<file path="src/rtl/pkt_chk_seq_cnt.sv">
// Expected-sequence register for the packet checker.
//   clk, reset : clock, synchronous active-high reset (clears to 0)
//   load       : expected <= load_val + 1 (resync on an arbitrary seq)
//   inc        : expected <= expected + 1 (in-order packet accepted)
//   load_val   : sequence word of the packet being accepted
//   exp_seq    : current expected sequence number
// Arithmetic wraps modulo 2^WORD_SIZE.
module pkt_chk_seq_cnt #(
  parameter int unsigned WORD_SIZE = 4
) (
  input  logic                 clk,
  input  logic                 reset,
  input  logic                 load,
  input  logic                 inc,
  input  logic [WORD_SIZE-1:0] load_val,
  output logic [WORD_SIZE-1:0] exp_seq
);

  always_ff @(posedge clk) begin
    if (reset) begin
      exp_seq <= '0;
    end else if (load) begin
      exp_seq <= load_val + WORD_SIZE'(1);
    end else if (inc) begin
      exp_seq <= exp_seq + WORD_SIZE'(1);
    end
  end

endmodule

</file>
<file path="config.mk">
export PLATFORM = asap7
export DESIGN_NAME = pkt_chk_seq_cnt
export DESIGN_NICKNAME = d
export VERILOG_FILES = /design/src/rtl/pkt_chk_seq_cnt.sv
export SDC_FILE = /design/constraint.sdc
export NUM_CORES = 1
export LEC_CHECK = 0
export BUFFER_PORTS_ARGS = -buffer_cell BUFx2_ASAP7_75t_R
export CAP_MARGIN = 20
export CORE_AREA = 3 3 7.1 7.3
export CORNER = TC
export CTS_CLUSTER_DIAMETER = 40
export DETAILED_ROUTE_END_ITERATION = 7
export DIE_AREA = 0 0 10.1 10.3
export GPL_TIMING_DRIVEN = 0
export PLACE_DENSITY = 0.52
export RECOVER_POWER = 25
export SLEW_MARGIN = 20
export SYNTH_ARGS = -nofsm -noshare
export SYNTH_HDL_FRONTEND = slang
export SYNTH_SLANG_ARGS = --single-unit
export TNS_END_PERCENT = 20
</file>
<file path="constraint.sdc">
# times in ps, capacitances in fF
create_clock -name clk -period 480 [get_ports clk]
set_clock_uncertainty 15 [all_clocks]
set_input_delay 48 -clock clk [delete_from_list [all_inputs] [get_ports clk]]
set_output_delay 48 -clock clk [all_outputs]
set_load 2 [all_outputs]
</file>
## Word-level counts from Yosys, hierarchy flattened

Cells that the tools add are included.

| storage, ports and cells | value |
|---|---|
| flip-flop bits (word level) | 4 |
| input bits | 8 |
| logic and storage cells | 6 |

| cells by class | value |
|---|---|
| add/sub/neg operators | 2 |
| muxes and demuxes | 2 |
| reductions and logical operators | 1 |

Operator list:

| cell | number |
|---|---|
| 4-bit by 1-bit adder with 4-bit output, second input constant | 2 |
| 4-bit two-way mux | 2 |
| 2-bit nonzero test | 1 |

## Logic depth before layout (Yosys ltp)

Gate-level depths: netlist of run 1.

| logic depth | value |
|---|---|
| word-level depth | 3 |
| mapped depth | 5 |

## Worst setup path after synthesis of run 1

Ideal clock, no wire load.

| timing path | value |
|---|---|
| path kind | input to register |
| start | in load |
| end | reg exp_seq[3] |
| setup time | 20.1 ps |
| arrival time | 179.6 ps |
| data required time | 444.9 ps |
| slack | 265.3 ps |
| cell stages on the path | 5 |
| path through | BUFx6f > AND2x4 > AO33x2 > XOR2x2 > OA211x2 |

| between the ends | value |
|---|---|
| cells in the longest elaborated chain, start to end | 1 |
| elaborated cells between the ends (all ways) | 2 |
| those cells by class | mux (1); reduce/logical (1) |

RTL lines:

| item | RTL line | text |
|---|---|---|
| from (decl) | 13 | `input logic load,` |
| 4-bit two-way mux / 2-bit nonzero test (equally long branches) | -- |  |
| to (signal assigned) | 23 | `exp_seq <= load_val + WORD_SIZE'(1);` |
| to (signal assigned) | 25 | `exp_seq <= exp_seq + WORD_SIZE'(1);` |
| to (decl) | 16 | `output logic [WORD_SIZE-1:0] exp_seq` |

Several ways; a longest one is shown, not always the timed one.
A chain may end at the register's enable or synchronous reset.

## Worst setup path in the final report of run 1

| timing path | value |
|---|---|
| start | reg exp_seq[0] |
| end | reg exp_seq[3] |

| between the ends | value |
|---|---|
| cells in the longest elaborated chain, start to end | 3 |

RTL lines:

| item | RTL line | text |
|---|---|---|
| 4-bit by 1-bit adder with 4-bit output | 25 |  |
| 4-bit two-way mux | 24 | `end else if (inc) begin` |
| 4-bit two-way mux | 22 | `end else if (load) begin` |

Every way passes these cells. The select of a mux whose other input is x is not followed.

==> impl_summary.log, run 1 <==
INFO  metric power_frac_seq = 37.7%
INFO  metric min-delay-path-class = primary input to register
INFO  metric start_kind = register
INFO  metric multiInputGateArea = 2.581 µm²
INFO  metric drive_above_1_share = 55.32%
INFO  metric global_route.usage.total = 1.152%
INFO  metric clk_latency = 34 ps
INFO  metric cap_viol_max_count = 0
INFO  metric grt_pass1_vias = 332
INFO  metric synth.net_count = 42
INFO  metric total_routed_wirelength = 92 µm
INFO  metric critical_path_required = 485 ps
INFO  metric syn_to_final_growth = 43.70%
INFO  metric hold_path_depth = 2
INFO  metric floorplan.io_pins = 12
INFO  metric max_clock_freq = 4710 MHz
INFO  metric synth.ff_latch_count = 4
INFO  metric drt_first_pass_iters = 2
INFO  metric worstSetupStartpoint = exp_seq[0]$_SDFFE_PP0P_
INFO  metric critical_path.reg2reg.endpoint = exp_seq[3]$_SDFFE_PP0P_
INFO  metric yosysUniqueCellTypes = 17
INFO  metric synth_area = 4.170 µm²
INFO  metric top_regs = exp_seq: 4 flops
INFO  metric post_synth_main_area_contributors = DFFHQNx1_ASAP7_75t_R, OA211x2_ASAP7_75t_R, XNOR2x2_ASAP7_75t_R
INFO  metric grt_first_pass_wirelength = 141 µm
INFO  metric cts_setup_buffers = 0
INFO  metric power.density_cell_area = 5115 nW/µm²
INFO  metric synth.yosys.seq_area_share = 27.97%
INFO  metric post_synth.cell_area_avg = 0.1226 µm²
INFO  metric dpl.hpwl = 85.10 µm
INFO  metric critPathMaxFanout = 3
INFO  metric timing.hold.worst.start = reset
INFO  metric hold_viol_final = 0
INFO  metric clock_power_share = 32.0%
INFO  metric sum_of_overflow_across_all_layers_after_global_routing = 0
INFO  metric reg2reg_depth = 4
INFO  metric grt_start_max_net_pins = 8
INFO  metric vias_per_instance = 4.247
INFO  metric overall_die_width = 10.10 µm
INFO  metric slew_headroom = 88.41%
INFO  metric wl_per_cell = 1.195 µm
INFO  metric synth.most_common_cell = INVx1_ASAP7_75t_R
INFO  metric worst_ep_arrival_time = 218 ps
INFO  metric cts_sinks = 4
INFO  metric timing.setup.critical_path_class = register to register
INFO  metric path_clk_slew = 9 ps
INFO  metric net_total_in_the_final_layout = 57
INFO  metric run_status = completed
INFO  metric finalCriticalPeriod = 212.3 ps
INFO  metric postCtsHoldBufs = 0
INFO  metric initial_core_util = 25.42%
INFO  metric ff2ff_setup_slack = 268 ps
INFO  metric comb_power_share = 30.2%
INFO  metric synth_flop_cell = DFFHQNx1_ASAP7_75t_R
INFO  metric post_cts_resize_count = 0
INFO  metric final_min_period_over_clock_period = 44.23%
INFO  metric max_slew.worst_pin.slew = 37.10 ps
INFO  metric number_of_standard_cells_after_synthesis = 34
INFO  metric power.static_leakage = 4.405 nW
INFO  metric placement_rows = 15
INFO  metric detailedRoute.firstIterationViolations = 22
INFO  metric number_of_buffers_between_clock_root_and_the_deepest_sink = 2
INFO  metric number_of_levels_the_h_tree_was_split_into = 1
INFO  metric vdd_drop_max = 1.130 mV
INFO  metric unrepaired_setup_endpoints_after_global_routing = false
INFO  metric cell_internal_pwr = 0.02248 mW
INFO  metric largest_register_ff_count = 4
INFO  metric min_delay_worst_endpoint = exp_seq[0]$_SDFFE_PP0P_
INFO  metric endpoint_kind = register
INFO  metric max_flop_register = exp_seq
INFO  metric die-height = 10.30 µm
INFO  metric floorplan.core_area = 16.40 µm²
INFO  metric cts_made_buffers = 3
INFO  metric biggest_area_consumer_among_synthesized_cells = DFFHQNx1_ASAP7_75t_R
INFO  metric vias = 327
INFO  metric cts_tree = done
INFO  metric rr_startpoint = exp_seq[0]$_SDFFE_PP0P_
INFO  metric pins_over_their_slew_limit = 0
INFO  metric inst_count_dp = 74
INFO  metric n_fill_cell = 103
INFO  metric seq_area = 1.166 µm²
INFO  metric instances_no_fill = 77
INFO  metric antenna_cells = 0
INFO  metric final_setup_viols = 0
INFO  metric power_switching_share = 26.63%
INFO  metric tns = 0 ps
INFO  metric place.port_buffers = 10
INFO  metric post-synth-top-area-fraction = 27.97%
INFO  metric postRouteAntennaNets = 0
INFO  metric remaining_drcs = 0
INFO  metric cts_root_buffer = BUFx2_ASAP7_75t_R
INFO  metric power_switching = 0.008163 mW
INFO  metric finalWeightedCongestion = 0.4377
INFO  metric synth_async_sr_flop_share = 0%
INFO  metric synth_common_cells = INVx1_ASAP7_75t_R, DFFHQNx1_ASAP7_75t_R
INFO  metric synth_warnings = 1
INFO  metric dieArea = 104.0 µm²
-- critical path: stages (launching register included) --
cell                  delay, ps
DFFHQNx1_ASAP7_75t_R         61
NOR2x1_ASAP7_75t_R           23
AO33x2_ASAP7_75t_R           42
XOR2x2_ASAP7_75t_R           33
OA211x2_ASAP7_75t_R          25
-- placed cells by master (no fill, tap or decap) --
master,instances
NOR2x1_ASAP7_75t_R,3
AND2x2_ASAP7_75t_R,1
AND2x4_ASAP7_75t_R,1
AND3x1_ASAP7_75t_R,1
INVx1_ASAP7_75t_R,5
DFFHQNx1_ASAP7_75t_R,4
BUFx2_ASAP7_75t_R,13
OA211x2_ASAP7_75t_R,3
OAI21x1_ASAP7_75t_R,1
XNOR2x2_ASAP7_75t_R,2
BUFx6f_ASAP7_75t_R,1
XOR2x2_ASAP7_75t_R,2
NAND2x1_ASAP7_75t_R,3
INVx2_ASAP7_75t_R,1
OA21x2_ASAP7_75t_R,1
AO33x2_ASAP7_75t_R,1
AO21x1_ASAP7_75t_R,3
AOI21x1_ASAP7_75t_R,1
-- per-layer routing --
metal | wire length [µm] | track usage [%] | up-vias
M4 | 14 | 0.7073 | 9
M2 | 34 | 2.140 | 165
M1 | - | - | 138
M5 | 14 | 1.634 | 0
M3 | 28 | 1.418 | 15
M7 | 0 | 0 | -
M6 | 0 | 0 | 0
-- per-stage QoR --
step / instance area [µm²] / setup WS, ps / hold WS (ps) / power [mW] / utilization [%]
4_1_cts: 5.992 / 267.5 / 12.18 / 0.03090 / 36.53
5_1_grt: 5.992 / 264.0 / 13.03 / 0.03168 / 36.53
3_5_place_dp: 5.774 / 258.1 / 48.54 / 0.02119 / 35.20
2_1_floorplan: 4.170 / 265.3 / 30.16 / 0.01829 / -
6_report: 5.992 / 267.7 / 12.07 / 0.03065 / 36.53
3_3_place_gp: 5.774 / 258.1 / 48.52 / 0.02117 / 35.20
-- area by class of cell --
class,instances,area share (%)
Inverter,6,4.623
Tap cell,30,14.60
Timing Repair Buffer,10,12.17
Multi-Input combinational cell,23,43.07
Buffer,1,2.433
Sequential cell,4,19.46
Clock buffer,3,3.650
-- logic make-up after synthesis --
group	after synthesis	share of synthesized area [%]
compound gates	10	26.22
xor+xnor	4	15.38
buf+inv	7	10.14
flops	4	27.97
simple gates	9	20.28
-- worst max-delay path by stage --
stage                                    to  cells past startpoint
global placement    exp_seq[3]$_SDFFE_PP0P_                      5
CTS                 exp_seq[3]$_SDFFE_PP0P_                      4
floorplan           exp_seq[3]$_SDFFE_PP0P_                      5
finish              exp_seq[3]$_SDFFE_PP0P_                      4
global route        exp_seq[3]$_SDFFE_PP0P_                      4
detailed placement  exp_seq[3]$_SDFFE_PP0P_                      5
-- power by group through the flow --
stage / clock (mW) / combinational [mW] / sequential (mW)
after floorplan: 0 / 0.00659 / 0.0117
after global placement: 0 / 0.00943 / 0.0117
after detailed placement: 0 / 0.00943 / 0.0118
after CTS: 0.00987 / 0.00946 / 0.0116
after global routing: 0.0102 / 0.00983 / 0.0116
final: 0.00981 / 0.00927 / 0.0116
(Power assumes the default switching activity.)
==> inputs of run 2 (changes only) <==
--- a/config.mk
+++ b/config.mk
@@ -13,7 +13,7 @@
 export DETAILED_ROUTE_END_ITERATION = 7
 export DIE_AREA = 0 0 10.1 10.3
 export GPL_TIMING_DRIVEN = 0
-export PLACE_DENSITY = 0.52
+export PLACE_DENSITY = 0.53
 export RECOVER_POWER = 25
 export SLEW_MARGIN = 20
 export SYNTH_ARGS = -nofsm -noshare
==> constraint.sdc (replaced) <==
# times in ps, capacitances in fF
create_clock -name clk -period 190 [get_ports clk]
set_clock_uncertainty 15 [all_clocks]
set_input_delay 19 -clock clk [delete_from_list [all_inputs] [get_ports clk]]
set_output_delay 19 -clock clk [all_outputs]
set_load 2 [all_outputs]
==> run 2 against run 1 <==
Effect of this change:
- the flow now finishes with violations (setup timing)
- hold slack got worse by 6.5 ps
- clock-buffer cell count unchanged
- non-clock buffer count is 3 higher
- total power increased to 2.6 times the previous value
- combinational power rose to 2.7 times the previous value
- critical path type unchanged
- cell area increased by 3.9%
- worst setup slack worse by 280 ps
- sequential power grew 150%
- clock power grew to 2.6 times the previous value
- critical path depth unchanged
==> impl_summary.log, run 2 (synthesized netlist as in run 1, its figures left out) <==
INFO  metric top_regs = exp_seq: 4 flops
INFO  metric power.density_cell_area = 12730 nW/µm² (+150%)
INFO  metric crit_path_top_delay_cell = DFFHQNx1_ASAP7_75t_R
INFO  metric use_m3 = 1.475% (+0.057 points)
INFO  metric path_clk_slew = 10 ps (about the same)
INFO  metric critical_path_required = 196 ps (-289 ps)
INFO  metric worst_ep_arrival_time = 207 ps (-11 ps)
INFO  metric pre_cts_slack = -23.61 ps (-281.7 ps)
INFO  metric sum_of_overflow_across_all_layers_after_global_routing = 0 (unchanged)
INFO  metric worstSetupStartpoint = exp_seq[1]$_SDFFE_PP0P_
INFO  metric remaining_drcs = 0 (unchanged)
INFO  metric postLayoutCellArea = 6.226 µm² (+3.9%)
INFO  metric critical-path-top-delay-family = compound AO/OA/AOI/OAI gates
INFO  metric final_min_period_over_clock_period = 105.5% (+61 points)
INFO  metric power.static_leakage = 4.679 nW (+6.2%)
INFO  metric floorplan.core_area = 16.40 µm² (unchanged)
INFO  metric total_routed_wirelength = 97 µm (+5.4%)
INFO  metric finalCriticalPeriod = 200.4 ps (-11.88 ps)
INFO  metric post_dp_cell_area = 5.774 µm² (unchanged)
INFO  metric overall_die_width = 10.10 µm (unchanged)
INFO  metric endpoint_kind = register
INFO  metric initial_core_util = 25.42% (unchanged)
INFO  metric cp_cell_sequence = NOR2x1, AO33x2, XOR2x2, OA211x2
INFO  metric vias_per_instance = 4.138 (-2.6%)
INFO  metric busiest_layer = M2
INFO  metric die-height = 10.30 µm (unchanged)
INFO  metric max_clock_freq = 4989 MHz (+5.9%)
INFO  metric clk_latency = 34 ps (about the same)
INFO  metric n_fill_cell = 120 (+17%)
INFO  metric grt_util_m2 = 2.374% (+0.23 points)
INFO  metric report.power.total = 0.07924 mW (+160%)
INFO  metric syn_to_final_growth = 49.30%
INFO  metric ff2ff_setup_slack = -10 ps (-278 ps)
INFO  metric min-delay-path-class = primary input to register
INFO  metric unrepaired_setup_endpoints_after_global_routing = true
INFO  metric cts_root_buffer = BUFx2_ASAP7_75t_R
INFO  metric postRouteAntennaNets = 0 (unchanged)
INFO  metric wl_per_cell = 1.213 µm (+1.5%)
INFO  metric hold_path_depth = 2 (unchanged)
INFO  metric slew_headroom = 90.94% (+2.5 points)
INFO  metric vdd_drop_max = 1.971 mV (+74%)
INFO  metric cap_viol_max_count = 0 (unchanged)
INFO  metric vias = 331 (+1.2%)
INFO  metric rr_startpoint = exp_seq[1]$_SDFFE_PP0P_
INFO  metric commonest_non_fill_non_tap_cell_in_the_layout = BUFx2_ASAP7_75t_R
INFO  metric final_setup_viols = 1 (+1)
INFO  metric antenna_cells = 0 (unchanged)
INFO  metric detailedRoute.firstIterationViolations = 30 (+36%)
INFO  metric critPathMaxFanout = 2 (-1)
INFO  metric grt_first_pass_wirelength = 149 µm (+5.7%)
INFO  metric final_cell_mix = BUFx2_ASAP7_75t_R, INVx1_ASAP7_75t_R, DFFHQNx1_ASAP7_75t_R
INFO  metric largest_register_ff_count = 4 (unchanged)
INFO  metric postLayoutSetupSlackWorst = -10.43 ps (-278.1 ps)
INFO  metric place.port_buffers = 10 (unchanged)
INFO  metric pins_over_their_slew_limit = 0 (unchanged)
INFO  metric start_kind = register
INFO  metric seq_area = 1.166 µm² (unchanged)
INFO  metric slowest_delay = 55 ps (-6 ps)
INFO  metric grt_start_max_net_pins = 8 (unchanged)
INFO  metric fin_hold_ws = 5.555 ps (-6.512 ps)
INFO  metric drt_first_pass_iters = 2 (unchanged)
INFO  metric dieArea = 104.0 µm² (unchanged)
INFO  metric number_of_levels_the_h_tree_was_split_into = 1 (unchanged)
INFO  metric placement_rows = 15 (unchanged)
INFO  metric post_cts_resize_count = 0 (unchanged)
INFO  metric cts_made_buffers = 3 (unchanged)
INFO  metric floorplan.io_pins = 12 (unchanged)
INFO  metric finalWeightedCongestion = 0.4363 (-0.32%)
INFO  metric cts_sinks = 4 (unchanged)
INFO  metric critical_path.reg2reg.endpoint = exp_seq[3]$_SDFFE_PP0P_
INFO  metric max_slew.worst_pin.slew = 29.00 ps (-8.098 ps)
INFO  metric number_of_buffers_between_clock_root_and_the_deepest_sink = 2 (unchanged)
INFO  metric dpl.hpwl = 85.20 µm (+0.12%)
INFO  metric timing.hold.worst.start = load
INFO  metric drive_above_1_share = 58.00% (+2.7 points)
INFO  metric grt_use_m4 = 0.7073% (unchanged)
INFO  metric hold_viol_final = 0 (unchanged)
INFO  metric max_flop_register = exp_seq
INFO  metric multiInputGateArea = 2.581 µm² (unchanged)
INFO  metric run_status = finished, violations left
INFO  metric timing.critical_path.buf_inv = 0 (unchanged)
INFO  metric net_total_in_the_final_layout = 60 (+5.3%)
INFO  metric global_route.usage.total = 1.224% (+0.072 points)
INFO  metric timing.setup.critical_path_class = register to register
INFO  metric grt_pass1_vias = 349 (+5.1%)
INFO  metric reg2reg_depth = 4 (unchanged)
INFO  metric failed_checks = setup timing
INFO  metric min_delay_worst_endpoint = exp_seq[2]$_SDFFE_PP0P_
INFO  metric cts_tree = done
run 2: cell count changes in the layout (fill, tap and decap cells not counted), sizes merged:
| cell | before | now |
|---|---|---|
| BUF | 14 | 17 |
run 2: per-layer routing:
metal	wire (µm)	vias to the layer above
M7	0	-
M6	0	0
M5	13	0
M4	13	7
M3	32	14
M2	38	166
M1	-	144
run 2: timing repair:
item                                    4_1_cts  5_1_grt
endpoints found under the setup margin        1        1
hold endpoints to repair                      1        0
hold buffers                                  2        0
setup buffers                                 1        0
pin swaps                                     0        0
run 2: power by group:
part	leakage (nW)	switching, mW	internal [mW]
logic	3.57	0.0107	0.0143
clock network	0.205	0.00942	0.0158
registers	0.909	0.00126	0.0277
run 2: worst max path at each step:
stage / to / slack [ps] / depth (start not counted)
5_1_grt: exp_seq[3]$_SDFFE_PP0P_ / -14 / 4
2_1_floorplan: exp_seq[3]$_SDFFE_PP0P_ / -17 / 4
6_report: exp_seq[3]$_SDFFE_PP0P_ / -10 / 4
3_3_place_gp: exp_seq[3]$_SDFFE_PP0P_ / -23 / 4
3_5_place_dp: exp_seq[3]$_SDFFE_PP0P_ / -24 / 4
4_1_cts: exp_seq[3]$_SDFFE_PP0P_ / -11 / 4
run 2: area by class of cell:
type / instances / area share [%]
Buffer: 1 / 2.342
Clock buffer: 3 / 3.513
Inverter: 6 / 4.450
Multi-Input combinational cell: 23 / 41.45
Sequential cell: 4 / 18.74
Tap cell: 30 / 14.05
Timing Repair Buffer: 13 / 15.46
run 2: per-stage QoR:
stage                     TNS (ps)  std cells  utilization, %
after floorplan             -17.27         34               -
after global placement      -22.93         74           35.20
after detailed placement    -23.61         74           35.20
after CTS                   -10.67         80           37.96
after global routing        -14.35         80           37.96
final                       -10.43         80           37.96
run 2: worst reg2reg max path: stages (launching register included):
cell	delay, ps
DFFHQNx1_ASAP7_75t_R	55
NOR2x1_ASAP7_75t_R	20
AO33x2_ASAP7_75t_R	41
XOR2x2_ASAP7_75t_R	33
OA211x2_ASAP7_75t_R	24
==> inputs of run 3 (changes only) <==
--- a/config.mk
+++ b/config.mk
@@ -9,6 +9,7 @@
 export CAP_MARGIN = 20
 export CORE_AREA = 3 3 7.1 7.3
 export CORNER = TC
+export CTS_BUF_LIST = BUFx4_ASAP7_75t_R
 export CTS_CLUSTER_DIAMETER = 40
 export DETAILED_ROUTE_END_ITERATION = 7
 export DIE_AREA = 0 0 10.1 10.3
==> run 3 against run 2 <==
Effect of this change:
- the run still ends with setup timing unresolved
- first-iteration DRC count grew 3.3%
- worst setup slack gained 1.1 ps
- cell area grew 5.2%
- register-to-register slack is essentially flat
- hold slack lost 1.1 ps
- flip-flop and latch count is the same
- critical endpoint unchanged
- highest routed layer unchanged
==> impl_summary.log, run 3 (synthesized netlist as in run 1, its figures left out) <==
INFO  metric n_fill_cell = 115 (-4.2%)
INFO  metric floorplan.io_pins = 12 (unchanged)
INFO  metric endpoint_kind = register
INFO  metric worst_ep_arrival_time = 217 ps (+10 ps)
INFO  metric drt_first_pass_iters = 2 (unchanged)
INFO  metric placement_rows = 15 (unchanged)
INFO  metric final_util = 39.91% (+2.0 points)
INFO  metric global_route.usage.total = 1.218% (-0.0066 points)
INFO  metric failed_checks = setup timing
INFO  metric start_kind = register
INFO  metric total_routed_wirelength = 96 µm (-1.0%)
INFO  metric cell_internal_pwr = 0.07113 mW (+23%)
INFO  metric dpl.hpwl = 85.20 µm (unchanged)
INFO  metric slew_headroom = 90.94% (unchanged)
INFO  metric vdd_drop_max = 2.522 mV (+28%)
INFO  metric routed-wl-m3 = 31 µm (-3.1%)
INFO  metric min-delay-path-class = primary input to register
INFO  metric reg2reg_depth = 4 (unchanged)
INFO  metric detailedRoute.firstIterationViolations = 31 (+3.3%)
INFO  metric critPathMaxFanout = 2 (unchanged)
INFO  metric sum_of_overflow_across_all_layers_after_global_routing = 0 (unchanged)
INFO  metric tns = -9.295 ps (+1.135 ps)
INFO  metric comb_power_share = 28.6% (-2.9 points)
INFO  metric postLayoutCellArea = 6.546 µm² (+5.2%)
INFO  metric power_switching_share = 23.44% (-3.5 points)
INFO  metric max_clock_freq = 5018 MHz (+0.57%)
INFO  metric path_clk_slew = 10 ps (about the same)
INFO  metric power.static_leakage = 5.178 nW (+11%)
INFO  metric max_flop_register = exp_seq
INFO  metric unrepaired_setup_endpoints_after_global_routing = true
INFO  metric syn_to_final_growth = 56.99%
INFO  metric power_switching = 0.02177 mW (+2.0%)
INFO  metric dieArea = 104.0 µm² (unchanged)
INFO  metric vias = 336 (+1.5%)
INFO  metric postRouteAntennaNets = 0 (unchanged)
INFO  metric max_slew.worst_pin.slew = 29.00 ps (-0.00006104 ps)
INFO  metric wl_per_cell = 1.171 µm (-3.4%)
INFO  metric vias_per_instance = 4.098 (-0.97%)
INFO  metric critical_path_required = 208 ps (+11 ps)
INFO  metric commonest_non_fill_non_tap_cell_in_the_layout = BUFx2_ASAP7_75t_R
INFO  metric postLayoutSetupSlackWorst = -9.295 ps (+1.135 ps)
INFO  metric finalWeightedCongestion = 0.4363 (unchanged)
INFO  metric drive_above_1_share = 61.54% (+3.5 points)
INFO  metric cap_viol_max_count = 0 (unchanged)
INFO  metric hold_viol_final = 0 (unchanged)
INFO  metric net_total_in_the_final_layout = 62 (+3.3%)
INFO  metric grt_pass1_vias = 346 (-0.86%)
INFO  metric hold_path_depth = 4 (+2)
INFO  metric clock_power_share = 40.2% (+8.3 points)
INFO  metric run_status = finished, violations left
INFO  metric final_min_period_over_clock_period = 104.9% (-0.60 points)
INFO  metric clk_latency = 44 ps (+10 ps)
INFO  metric wirelength_m2 = 39 µm (+2.6%)
INFO  metric finalCriticalPeriod = 199.3 ps (-1.135 ps)
INFO  metric number_of_levels_the_h_tree_was_split_into = 1 (unchanged)
INFO  metric grt_start_max_net_pins = 8 (unchanged)
INFO  metric pins_over_their_slew_limit = 0 (unchanged)
INFO  metric antenna_cells = 0 (unchanged)
INFO  metric die-height = 10.30 µm (unchanged)
INFO  metric grt_first_pass_wirelength = 148 µm (-0.67%)
INFO  metric power.density_cell_area = 14190 nW/µm² (+12%)
INFO  metric post_dp_cell_area = 5.774 µm² (unchanged)
INFO  metric final_setup_viols = 1 (unchanged)
INFO  metric cts_tree = done
INFO  metric overall_die_width = 10.10 µm (unchanged)
INFO  metric number_of_buffers_between_clock_root_and_the_deepest_sink = 2 (unchanged)
INFO  metric report.power.total = 0.09290 mW (+17%)
INFO  metric place.port_buffers = 10 (unchanged)
INFO  metric top_regs = exp_seq: 4 flops
INFO  metric cts_root_buffer = BUFx4_ASAP7_75t_R
INFO  metric initial_core_util = 25.42% (unchanged)
INFO  metric wl_m4 = 12 µm (-7.7%)
INFO  metric cts_sinks = 4 (unchanged)
INFO  metric final_cell_mix = BUFx2_ASAP7_75t_R, INVx1_ASAP7_75t_R, DFFHQNx1_ASAP7_75t_R
INFO  metric remaining_drcs = 0 (unchanged)
INFO  metric timing.setup.critical_path_class = register to register
INFO  metric cts_made_buffers = 3 (unchanged)
INFO  metric power_frac_seq = 31.2% (-5.4 points)
INFO  metric floorplan.core_area = 16.40 µm² (unchanged)
INFO  metric largest_register_ff_count = 4 (unchanged)
## run 3: cell count changes in the layout (fill, tap and decap cells not counted)
cell / before / now
BUFx4_ASAP7_75t_R: 0 / 3
INVx1_ASAP7_75t_R: 5 / 4
BUFx6f_ASAP7_75t_R: 1 / 2
INVx2_ASAP7_75t_R: 1 / 2
BUFx2_ASAP7_75t_R: 15 / 13
## run 3: worst paths after layout
path / startpoint / end / slack (ps)
max: exp_seq[1]$_SDFFE_PP0P_ / exp_seq[3]$_SDFFE_PP0P_ / -9
min: reset / exp_seq[0]$_SDFFE_PP0P_ / 4
max reg2reg: exp_seq[1]$_SDFFE_PP0P_ / exp_seq[3]$_SDFFE_PP0P_ / -9
min reg2reg: exp_seq[3]$_SDFFE_PP0P_ / exp_seq[3]$_SDFFE_PP0P_ / 69
## run 3: per-stage QoR
step           cells  hold WS, ps  setup WS (ps)
4_1_cts           82        3.728         -9.793
6_report          82        4.457         -9.295
3_5_place_dp      74        19.88         -23.61
3_3_place_gp      74        19.55         -22.93
5_1_grt           82        6.096         -14.13
2_1_floorplan     34        1.164         -17.27
## run 3: power groups by stage
stage	Sequential (mW)	Combinational [mW]	Clock, mW
after floorplan	0.0295	0.0167	0
after global placement	0.0297	0.0238	0
after detailed placement	0.0297	0.0238	0
after CTS	0.0289	0.0265	0.0381
after global routing	0.0291	0.0282	0.0393
final	0.0289	0.0266	0.0374
## run 3: cell type report
cell class	instances	area, µm²	share of cell area [%]
clock buffers	3	0.3062	4.677
flip-flops and latches	4	1.166	17.82
well taps	30	0.8748	13.36
repair buffers	15	1.181	18.04
multi-input cells	23	2.581	39.42
plain buffers	1	0.1458	2.227
inverters	6	0.2916	4.454
## run 3: repair_timing
action                                  in CTS  in global routing
setup buffers                                1                  0
endpoints found under the setup margin       1                  2
gates resized for setup                      2                  1
hold buffers                                 4                  0
pin swaps                                    0                  0
endpoints found under the hold margin        2                  0
## run 3: metal layers
| layer | share of wire [%] | track usage (%) |
|---|---|---|
| M2 | 41 | 2.374 |
| M3 | 32 | 1.447 |
| M4 | 13 | 0.7073 |
| M5 | 14 | 1.710 |
| M6 | 0 | 0 |
| M7 | 0 | 0 |
## run 3: critical path, stage by stage (launching register included)
cell	delay [ps]
DFFHQNx1_ASAP7_75t_R	55
NOR2x1_ASAP7_75t_R	19
AO33x2_ASAP7_75t_R	41
XOR2x2_ASAP7_75t_R	33
OA211x2_ASAP7_75t_R	24
